==> src/rtl/peripheral_ahb3_pkg.sv <==
// -----------------------------------------------------------------------------
// peripheral_ahb3_pkg
//   Shared AHB3-Lite encodings for the tile peripherals (initiator and slaves).
//   Contents:
//     HTRANS_*  transfer type encodings
//     HSIZE_*   transfer size encodings
//     HBURST_*  burst type encodings
//     HRESP_*   response encodings (AHB-Lite: OKAY / ERROR)
//     ahb3_err_state_e  initiator error-response tracking states
// -----------------------------------------------------------------------------
package peripheral_ahb3_pkg;

    localparam logic [1:0] HTRANS_IDLE   = 2'b00;
    localparam logic [1:0] HTRANS_BUSY   = 2'b01;
    localparam logic [1:0] HTRANS_NONSEQ = 2'b10;
    localparam logic [1:0] HTRANS_SEQ    = 2'b11;

    localparam logic [2:0] HSIZE_BYTE    = 3'b000;
    localparam logic [2:0] HSIZE_HWORD   = 3'b001;
    localparam logic [2:0] HSIZE_WORD    = 3'b010;
    localparam logic [2:0] HSIZE_DWORD   = 3'b011;
    localparam logic [2:0] HSIZE_QWORD   = 3'b100;
    localparam logic [2:0] HSIZE_OWORD   = 3'b101;

    localparam logic [2:0] HBURST_SINGLE = 3'b000;
    localparam logic [2:0] HBURST_INCR   = 3'b001;

    localparam logic       HRESP_OKAY    = 1'b0;
    localparam logic       HRESP_ERROR   = 1'b1;

    // OK: normal operation. ERR2: second cycle of a two-cycle ERROR response.
    typedef enum logic {
        StOk,
        StErr2
    } ahb3_err_state_e;

endpackage

==> src/rtl/peripheral_ahb3_initiator_if.sv <==
// -----------------------------------------------------------------------------
// peripheral_ahb3_initiator_if
//   AHB3-Lite bus bundle between one initiator and the interconnect.
//   Parameters: PLEN (address width), XLEN (data width).
//   Modports:
//     master : drives address/control/write data, receives HRDATA/HREADY/HRESP
//     slave  : the opposite view, used by interconnect models and benches
// -----------------------------------------------------------------------------
interface peripheral_ahb3_initiator_if #(
    parameter int unsigned PLEN = 64,
    parameter int unsigned XLEN = 64
) ();

    logic [PLEN-1:0] HADDR;
    logic            HWRITE;
    logic [2:0]      HSIZE;
    logic [2:0]      HBURST;
    logic [3:0]      HPROT;
    logic [1:0]      HTRANS;
    logic            HMASTLOCK;
    logic [XLEN-1:0] HWDATA;
    logic [XLEN-1:0] HRDATA;
    logic            HREADY;
    logic            HRESP;

    modport master (
        output HADDR, HWRITE, HSIZE, HBURST, HPROT, HTRANS, HMASTLOCK, HWDATA,
        input  HRDATA, HREADY, HRESP
    );

    modport slave (
        input  HADDR, HWRITE, HSIZE, HBURST, HPROT, HTRANS, HMASTLOCK, HWDATA,
        output HRDATA, HREADY, HRESP
    );

endinterface

==> src/rtl/peripheral_ahb3_initiator.sv <==
// -----------------------------------------------------------------------------
// peripheral_ahb3_initiator
//   Single-transfer AHB3-Lite initiator. Turns a native req/ack request port
//   into pipelined NONSEQ transfers and returns responses in issue order.
//
//   Ports:
//     HCLK, HRESETn  clock (rising edge), asynchronous active-low reset
//     req_i/ack_o    request valid / accepted this cycle (ack_o combinational)
//     we_i, addr_i, size_i, wdata_i  request attributes (wdata on byte lanes)
//     rsp_valid_o    transfer completed this cycle (combinational)
//     rsp_rdata_o    read data (HRDATA passthrough, zero for writes)
//     rsp_err_o      transfer ended in ERROR or was cancelled
//     ahb            AHB3-Lite master modport
//
//   Pipeline: A stage holds the address phase (HADDR/HTRANS/... plus the write
//   data waiting for its data phase); D stage tracks the data phase currently
//   on the bus. An ERROR response forces A to IDLE; a NONSEQ already parked in
//   A is cancelled and reported with an error right after the ERROR pair.
// -----------------------------------------------------------------------------
module peripheral_ahb3_initiator
    import peripheral_ahb3_pkg::*;
#(
    parameter int unsigned PLEN      = 64,
    parameter int unsigned XLEN      = 64,
    parameter logic [3:0]  HPROT_VAL = 4'b0011
) (
    input  logic                         HCLK,
    input  logic                         HRESETn,

    input  logic                         req_i,
    output logic                         ack_o,
    input  logic                         we_i,
    input  logic [PLEN-1:0]              addr_i,
    input  logic [2:0]                   size_i,
    input  logic [XLEN-1:0]              wdata_i,

    output logic                         rsp_valid_o,
    output logic [XLEN-1:0]              rsp_rdata_o,
    output logic                         rsp_err_o,

    peripheral_ahb3_initiator_if.master  ahb
);

    // A stage (address phase)
    logic [1:0]      htrans_q;
    logic [PLEN-1:0] haddr_q;
    logic            hwrite_q;
    logic [2:0]      hsize_q;
    logic [XLEN-1:0] wdata_hold_q;

    // D stage (data phase)
    logic            d_valid_q;
    logic            d_we_q;
    logic            d_cancel_q;
    logic [XLEN-1:0] hwdata_q;

    // A NONSEQ killed by an error waits here until the ERROR pair finishes,
    // since D is still occupied by the failing transfer.
    logic            cancel_pend_q;
    logic            cancel_we_q;

    ahb3_err_state_e state_q;

    logic a_nonseq;
    logic err_first;
    logic a_free;
    logic addr_done;

    always_comb begin
        a_nonseq  = (htrans_q == HTRANS_NONSEQ);
        err_first = (state_q == StOk) & d_valid_q & (ahb.HRESP == HRESP_ERROR) & ~ahb.HREADY;
        a_free    = ((htrans_q == HTRANS_IDLE) | ahb.HREADY) & ~err_first & (state_q == StOk);
        addr_done = a_nonseq & ahb.HREADY;
    end

    assign ack_o       = req_i & a_free;
    assign rsp_valid_o = d_valid_q & ahb.HREADY;
    assign rsp_err_o   = d_valid_q & ((ahb.HRESP == HRESP_ERROR) | d_cancel_q);
    assign rsp_rdata_o = d_we_q ? '0 : ahb.HRDATA;

    assign ahb.HADDR     = haddr_q;
    assign ahb.HWRITE    = hwrite_q;
    assign ahb.HSIZE     = hsize_q;
    assign ahb.HTRANS    = htrans_q;
    assign ahb.HWDATA    = hwdata_q;
    assign ahb.HBURST    = HBURST_SINGLE;
    assign ahb.HPROT     = HPROT_VAL;
    assign ahb.HMASTLOCK = 1'b0;

    always_ff @(posedge HCLK or negedge HRESETn) begin
        if (!HRESETn) begin
            htrans_q      <= HTRANS_IDLE;
            haddr_q       <= '0;
            hwrite_q      <= 1'b0;
            hsize_q       <= HSIZE_BYTE;
            wdata_hold_q  <= '0;
            d_valid_q     <= 1'b0;
            d_we_q        <= 1'b0;
            d_cancel_q    <= 1'b0;
            hwdata_q      <= '0;
            cancel_pend_q <= 1'b0;
            cancel_we_q   <= 1'b0;
            state_q       <= StOk;
        end else begin
            // Error FSM
            unique case (state_q)
                StOk:    if (err_first) state_q <= StErr2;
                StErr2:  if (ahb.HREADY) state_q <= StOk;
                default: state_q <= StOk;
            endcase

            // A stage
            if (err_first) begin
                htrans_q <= HTRANS_IDLE;
                if (a_nonseq) begin
                    cancel_pend_q <= 1'b1;
                    cancel_we_q   <= hwrite_q;
                end
            end else if (a_free) begin
                if (req_i) begin
                    htrans_q     <= HTRANS_NONSEQ;
                    haddr_q      <= addr_i;
                    hwrite_q     <= we_i;
                    hsize_q      <= size_i;
                    wdata_hold_q <= wdata_i;
                end else begin
                    htrans_q <= HTRANS_IDLE;
                end
            end

            // D stage
            if ((state_q == StErr2) && ahb.HREADY && cancel_pend_q) begin
                // Cancelled transfer takes its turn in order, never touching the bus.
                d_valid_q     <= 1'b1;
                d_we_q        <= cancel_we_q;
                d_cancel_q    <= 1'b1;
                cancel_pend_q <= 1'b0;
            end else if (addr_done) begin
                d_valid_q  <= 1'b1;
                d_we_q     <= hwrite_q;
                d_cancel_q <= 1'b0;
                hwdata_q   <= wdata_hold_q;
            end else if (ahb.HREADY) begin
                d_valid_q  <= 1'b0;
                d_cancel_q <= 1'b0;
            end
        end
    end

endmodule

==> src/flat_wrapper.sv <==
// flat-port wrapper written by rule: the top's interface ports become plain ports
module peripheral_ahb3_initiator_flat import peripheral_ahb3_pkg::*;
#(
    parameter int unsigned PLEN      = 64,
    parameter int unsigned XLEN      = 64,
    parameter logic [3:0]  HPROT_VAL = 4'b0011
)
  (HCLK, HRESETn, req_i, ack_o, we_i, addr_i, size_i, wdata_i, rsp_valid_o, rsp_rdata_o, rsp_err_o, ahb_HADDR, ahb_HWRITE, ahb_HSIZE, ahb_HBURST, ahb_HPROT, ahb_HTRANS, ahb_HMASTLOCK, ahb_HWDATA, ahb_HRDATA, ahb_HREADY, ahb_HRESP);
  peripheral_ahb3_initiator_if #(.PLEN(PLEN), .XLEN(XLEN)) ahb_i ();
  input  logic HCLK;
  input  logic HRESETn;
  input  logic req_i;
  output logic ack_o;
  input  logic we_i;
  input  logic [PLEN-1:0] addr_i;
  input  logic [2:0] size_i;
  input  logic [XLEN-1:0] wdata_i;
  output logic rsp_valid_o;
  output logic [XLEN-1:0] rsp_rdata_o;
  output logic rsp_err_o;
  output wire logic [$bits(ahb_i.HADDR)-1:0] ahb_HADDR;
  output wire logic [$bits(ahb_i.HWRITE)-1:0] ahb_HWRITE;
  output wire logic [$bits(ahb_i.HSIZE)-1:0] ahb_HSIZE;
  output wire logic [$bits(ahb_i.HBURST)-1:0] ahb_HBURST;
  output wire logic [$bits(ahb_i.HPROT)-1:0] ahb_HPROT;
  output wire logic [$bits(ahb_i.HTRANS)-1:0] ahb_HTRANS;
  output wire logic [$bits(ahb_i.HMASTLOCK)-1:0] ahb_HMASTLOCK;
  output wire logic [$bits(ahb_i.HWDATA)-1:0] ahb_HWDATA;
  input wire logic [$bits(ahb_i.HRDATA)-1:0] ahb_HRDATA;
  input wire logic [$bits(ahb_i.HREADY)-1:0] ahb_HREADY;
  input wire logic [$bits(ahb_i.HRESP)-1:0] ahb_HRESP;
  assign ahb_HADDR = ahb_i.HADDR;
  assign ahb_HWRITE = ahb_i.HWRITE;
  assign ahb_HSIZE = ahb_i.HSIZE;
  assign ahb_HBURST = ahb_i.HBURST;
  assign ahb_HPROT = ahb_i.HPROT;
  assign ahb_HTRANS = ahb_i.HTRANS;
  assign ahb_HMASTLOCK = ahb_i.HMASTLOCK;
  assign ahb_HWDATA = ahb_i.HWDATA;
  assign ahb_i.HRDATA = ahb_HRDATA;
  assign ahb_i.HREADY = ahb_HREADY;
  assign ahb_i.HRESP = ahb_HRESP;
  peripheral_ahb3_initiator #(.PLEN(PLEN), .XLEN(XLEN), .HPROT_VAL(HPROT_VAL)) u_core (.HCLK(HCLK), .HRESETn(HRESETn), .req_i(req_i), .ack_o(ack_o), .we_i(we_i), .addr_i(addr_i), .size_i(size_i), .wdata_i(wdata_i), .rsp_valid_o(rsp_valid_o), .rsp_rdata_o(rsp_rdata_o), .rsp_err_o(rsp_err_o), .ahb(ahb_i));
endmodule
==> config.mk <==
export PLATFORM = asap7
export DESIGN_NAME = peripheral_ahb3_initiator_flat
export DESIGN_NICKNAME = d
export VERILOG_FILES = /design/src/rtl/peripheral_ahb3_pkg.sv /design/src/rtl/peripheral_ahb3_initiator_if.sv /design/src/rtl/peripheral_ahb3_initiator.sv /design/src/flat_wrapper.sv
export SDC_FILE = /design/constraint.sdc
export NUM_CORES = 1
export LEC_CHECK = 0
export BUFFER_PORTS_ARGS = -buffer_cell BUFx4_ASAP7_75t_R
export CAP_MARGIN = 20
export CORE_MARGIN = 0.75
export CORE_UTILIZATION = 43
export CORNER = WC
export DETAILED_ROUTE_END_ITERATION = 7
export PLACE_DENSITY = 0.69
export SYNTH_ARGS = -nofsm -noshare
export SYNTH_HDL_FRONTEND = slang
export SYNTH_SLANG_ARGS = --single-unit
==> constraint.sdc <==
# times in ps, capacitances in fF
create_clock -name HCLK -period 1180 [get_ports HCLK]
set_clock_uncertainty 10 [all_clocks]
set_input_delay 236 -clock HCLK [delete_from_list [all_inputs] [get_ports HCLK]]
set_output_delay 236 -clock HCLK [all_outputs]
set_load 3 [all_outputs]
==> results.md, run 1 <==
* Htree depth at 1
* Cells resized by post-CTS repair at 0
* Setup-failing EPs final at 0
* Vias in the first global route at 10400
* Clock network power share at 0.175
* PortBufs at 400
* WL M4 at between 500 and 600 µm
* Unique masters post-synth at 29
* Fin crit period at 917 ps
* Slowest stage delay, CP at 179 ps
* Placed Area at 191 µm²
* Detailed-route vias per instance at around 6.6
* Skew-Pair Late Insertion Delay at 141 ps
* Global placer's final weighted congestion at just under 0.6
* First-pass GRT wire length at 5420 µm
* Sw frac at 0.344
* Die area at 397 µm²
* Syn avg cell area at 0.147 µm²
* Worst EP required at 934 ps
* Worst setup SP type: input port
* Starting DRT DRC Count at roughly 230
* Final-report hold violation count at 0
* Die height at 19.9 µm
* Syn. warnings at 1
* HP Class: flip-flop to flip-flop
* M3 wire len at 1610 µm
* Postcts setup bufs at 0
* Detail Route Antenna Nets at 0
* Most common cell in the netlist: DFFASRHQNx1
* Pint at 488 µW
* Area share of the largest cell type after synthesis at 0.527
* Pwr per Cell Area at 3780 nW/µm²
* Setup crit end kind: output pin
* Routed len/inst at roughly 2.1 µm
* CTS Buf Count at 25
* Syn Inst Count at between 900 and 1000
* DRT M2 WL at roughly 1200 µm
* RSZ-0062 raised after global routing: no
* Worst VDD drop at 1.05 mV
* Starting density of the core at 0.432
* Sw power at 257 µW
* Asr flop ratio synth at 1.00
* Synth cell count leaders: DFFASRHQNx1 (203), INVx1 (201), OA211x2 (133)
* CTS tree: built
* Ports at 410
* Cell Area, Synth at roughly 150 µm²
* Actual slew at the worst max-slew pin at 305 ps
* # rows at 68
* Clock sink count at 203
* Top sig layer: M5
* Flop2flop setup slack at between 500 and 600 ps
* Final nets at 1737
* Reg power frac at 0.367
* Via count at 11200
* Final Max Tran Viols at 0
* Top cells by area, synth: DFFASRHQNx1 (53%), OA211x2 (11%), INVx1 (6.0%)
* Die Width at 19.9 µm
* CP bufs+invs at 3
* GRT Total Usage at 0.105
* # diodes at 0
* Synth-to-Final Area Change at 35.4%
* Slew HR at 0.0470
* Arr. time, crit path at between 600 and 700 ps
* Worst path cell trace: BUFx4, OA211x2, OAI21x1, INVx2, BUFx4
* Core area at 338 µm²
* Hold Slack at ~73 ps
* Combinational cell fraction of total power at 0.457
* Design area at 198 µm²
* DR pass1 iterations at 4
* Critical path type: input port to output pin
* Status: completed
* Most common flop cell mapped by yosys: DFFASRHQNx1
* #FFs+latches synth at 203
* Share of layout cells above drive strength 1 at 0.475
* CP delay by family, top: compound AO/OA/AOI/OAI gates
* Clk root buf: BUFx4
* Clk slew on worst S/H paths at between 20 and 25 ps
* Max Cap Violations at 0
* Max Clock Freq at about 1100 MHz
* Clock Tree Buf Depth at 3
* Critical Path Slowest Stage Cell: OA211x2
* Tcrit/Tclk final at 0.777
* Non-Filler Instances at ~1700
* Top cell by count, worst path: BUFx4
* Area leader, netlist: DFFASRHQNx1
* DRC viols at 0
* Utilization after layout at 0.585
* Setup tns final at 0 ps
* # hold bufs at CTS at 0
* Pin count of the biggest net entering global routing at 133
* Overflow after GRT at 0
* HPWL Detailed at 2470 µm
* P_leak at 2.05 µW
* Worst-path fanout max at 76
* DRT Wirelength at 3580 µm
* Placed insts at 1645
* Seq/Total Area, Yosys at 0.527
[cells by family after synthesis]
group / after synthesis / synth area share
other: 2 / 0.000599
and+or+nand+nor: 141 / 0.0916
buffers and inverters: 306 / 0.126
DFF: 203 / 0.527
AOI/OAI and AO/OA: 341 / 0.254
[per-layer routing]
layer,GRT usage,vias to the layer above
M2,0.230,5988
M1,-,4171
M5,0.0289,0
M6,0,0
M7,0,-
M3,0.203,820
M4,0.0583,185
[final timing paths]
kind	from	to	cells after the start
max in group asynchronous	HRESETn	u_core.ahb.HWDATA[12]$_DFFE_PN0P_	2
hold reg to reg	u_core.ahb.HWDATA[4]$_DFFE_PN0P_	u_core.ahb.HWDATA[4]$_DFFE_PN0P_	1
setup / recovery	ahb_HREADY	ack_o	5
hold / removal	u_core.ahb.HWDATA[4]$_DFFE_PN0P_	u_core.ahb.HWDATA[4]$_DFFE_PN0P_	1
setup reg to reg	u_core.ahb.HTRANS[1]$_DFFE_PN0P_	u_core.ahb.HADDR[43]$_DFFE_PN0P_	4
min in group asynchronous	HRESETn	u_core.ahb.HADDR[48]$_DFFE_PN0P_	1
[cell usage in the layout (no fill, tap or decap), types with 2 or more instances in the layout]
master,netlist,final
BUFx6f,2,3
BUFx10,0,2
OA211x2,133,133
OR3x1,2,2
TIEHIx1,1,205
BUFx8,0,30
INVx3,0,2
BUFx3,8,2
AOI21x1,67,67
INVx1,201,199
OA21x2,2,2
TIELOx1,1,7
AND2x2,66,66
DFFASRHQNx1,203,203
AO21x2,80,80
AO21x1,55,55
NOR2x1,3,3
AND4x1,64,64
BUFx4,0,402
BUFx2,84,8
[cell type report]
type	instances	area [µm²]
Timing Repair Buffer	410	41.9
Clock buffer	37	6.01
Multi-Input combinational cell	482	50.5
Fill cell	1877	140
Inverter	202	8.92
Clock inverter	2	0.175
Sequential cell	203	77.0
Tie cell	212	9.27
Tap cell	136	3.97
[sequential cells by signal, summed over array words and instances, names as in the netlist, 3 cells and up]
register	count
u_core.ahb.HSIZE	3
u_core.ahb.HWDATA	64
u_core.wdata_hold_q	64
u_core.ahb.HADDR	64
[power groups by stage]
stage          registers [µW]  logic, µW  clock network (µW)
6_report                  274        342                 131
3_3_place_gp              277        342                   0
3_5_place_dp              278        343                   0
4_1_cts                   275        344                 133
5_1_grt                   279        358                 139
2_1_floorplan             272        220                   0
[metrics by stage]
stage | setup WS, ps | total power [µW]
final | 263 | 747
after global routing | 240 | 775
after CTS | 263 | 752
after detailed placement | 263 | 622
after global placement | 265 | 619
after floorplan | 519 | 492
No activity file was read; power rests on OpenSTA's default activity.
==> run 2, diff against run 1 <==
--- a/config.mk
+++ b/config.mk
@@ -11,7 +11,7 @@
 export CORE_UTILIZATION = 43
 export CORNER = WC
 export DETAILED_ROUTE_END_ITERATION = 7
-export PLACE_DENSITY = 0.69
+export PLACE_DENSITY = 0.72
 export SYNTH_ARGS = -nofsm -noshare
 export SYNTH_HDL_FRONTEND = slang
 export SYNTH_SLANG_ARGS = --single-unit
==> constraint.sdc (replaced) <==
# times in ps, capacitances in fF
create_clock -name HCLK -period 800 [get_ports HCLK]
set_clock_uncertainty 10 [all_clocks]
set_input_delay 160 -clock HCLK [delete_from_list [all_inputs] [get_ports HCLK]]
set_output_delay 160 -clock HCLK [all_outputs]
set_load 3 [all_outputs]
==> run 2 against run 1 <==
Net effect:
- sequential share of layout area decreased by 0.25 points
- register-to-register slack lost 270 ps
- power increased by 50%
- non-clock buffer count unchanged
- die area is the same
- clock-buffer cell count is 10 higher
- largest power group unchanged
- critical endpoint is now rsp_rdata_o[16]
- sequential power is 48% higher
- sequential cell count stayed put
- wire length fell by 1.1%
==> results.md, run 2 (synthesis gave the netlist of run 1 again) <==
* CTS tree: built
* # diodes at 0
* Die area at around 400 µm²
* Status: completed
* Final Max Tran Viols at 0
* Non-Filler Instances at between 1500 and 2000
* Clock sink count at 203
* Clk root buf: BUFx4
* Cells resized by post-CTS repair at 0
* FF-to-FF Start: u_core.ahb.HTRANS[1]$_DFFE_PN0P_
* Setup crit end kind: output pin
* Max Clock Freq at 1530 MHz
* Actual slew at the worst max-slew pin at 297 ps
* Final-report hold violation count at 0
* Worst VDD drop at 1.83 mV
* CP startpoint: u_core.d_we_q$_DFFE_PN0P_
* Via count at 11300
* # hold bufs at CTS at 0
* Clk slew on worst S/H paths at 23 ps
* Pwr per Cell Area at 5650 nW/µm²
* Starting DRT DRC Count at 221
* PortBufs at 400
* Vias in the first global route at 10500
* Synth-to-Final Area Change at 36.3%
* GRT Total Usage at 0.106
* P_leak at about 2.1 µW
* Worst EP required at 630 ps
* RSZ-0062 raised after global routing: no
* CP bufs+invs at 2
* Setup-failing EPs final at 0
* Ports at 410
* Postcts setup bufs at 0
* Final Power at between 1000 and 1500 µW
* DRC viols at 0
* Tcrit/Tclk final at 0.817
* Commonest non-fill, non-tap cells in the layout: BUFx4 (402), TIEHIx1 (205), DFFASRHQNx1 (203), INVx1 (199), OA211x2 (133)
* Starting density of the core at 0.432
* Die height at ~20 µm
* HPWL Detailed at 2440 µm
* CTS Buf Count at 26
* Pin count of the biggest net entering global routing at 133
* # rows at between 60 and 70
* DR pass1 iterations at 5
* Fin crit period at around 650 ps
* Detailed-route vias per instance at 6.68
* Die Width at 19.9 µm
* Final nets at about 1700
* Htree depth at 1
* Max Cap Violations at 0
* Most common cell after layout, fill and taps aside: BUFx4
* Routed len/inst at 2.09 µm
* Setup tns final at 0 ps
* Detail Route Antenna Nets at 0
* Slew HR at 0.0726
* CP delay by family, top: buffers and inverters
* Slowest stage delay, CP at roughly 130 ps
* Global placer's final weighted congestion at 0.576
* Arr. time, crit path at a little under 500 ps
* Skew-Pair Late Insertion Delay at 142 ps
* Critical Path Slowest Stage Cell: DFFASRHQNx1
* Core area at 338 µm²
* First-pass GRT wire length at 5460 µm
* DRT Wirelength at 3540 µm
* Overflow after GRT at 0
* Share of layout cells above drive strength 1 at 0.478
* HP Class: input port to async pin
* Worst-path fanout max at 60
* Placed insts at 1645
* Worst path cell trace: BUFx3, AND2x2, BUFx4
* Critical path type: flip-flop to output pin
* Flop2flop setup slack at 283 ps
* Worst setup SP type: flip-flop
* Clock Tree Buf Depth at 3
==> run 2: cell count changes in the layout (fill, tap and decap cells not counted), sizes merged <==
| cell | change |
|---|---|
| BUF | +10 |
| INV | -1 |
==> run 2: per-layer routing <==
metal,track usage,wire [µm]
M2,0.243,1250
M3,0.203,1580
M4,0.0499,542
M5,0.0275,159
M6,0,0
M7,0,0
==> run 2: stage by stage <==
step           instance area (µm²)  worst slack [ps]  hold slack, ps   util
2_1_floorplan                  155               291            70.4      -
3_3_place_gp                   192               207            73.6  0.567
3_5_place_dp                   192               204            74.1  0.567
4_1_cts                        199               140            24.3  0.589
5_1_grt                        199               118            19.1  0.589
6_report                       199               146            26.8  0.589
==> run 2: area by class of cell <==
class / count / area [µm²]
fillers: 1810 / 139
flip-flops and latches: 203 / 77.0
multi-input cells: 482 / 50.5
repair buffers: 410 / 42.0
tie cells: 212 / 9.27
inverters: 202 / 8.92
clock buffers: 47 / 7.28
well taps: 136 / 3.97
clock inverters: 1 / 0.0729
==> run 2: report_power, final <==
part	total (µW)	internal, µW	switching (µW)
Clock	217	134	83.1
Sequential	406	351	54.5
Combinational	501	255	245
Total	1120	740	382
==> run 2: worst register-to-register path, delay by kind of cell, from the launching register on <==
kind                   cells  stage delay (ps)
AOI/OAI and AO/OA          3              221
DFF                        1              133
buffers and inverters      1              119
==> run 2: worst paths after layout <==
path / depth (start not counted) / end
worst max-delay path: 3 / rsp_rdata_o[16]
worst min-delay path: 1 / u_core.ahb.HADDR[57]$_DFFE_PN0P_
worst max register to register: 4 / u_core.wdata_hold_q[8]$_DFFE_PN0P_
worst min register to register: 1 / u_core.ahb.HWDATA[47]$_DFFE_PN0P_
max in group asynchronous: 2 / u_core.wdata_hold_q[47]$_DFFE_PN0P_
min in group HCLK: 1 / u_core.ahb.HWDATA[47]$_DFFE_PN0P_
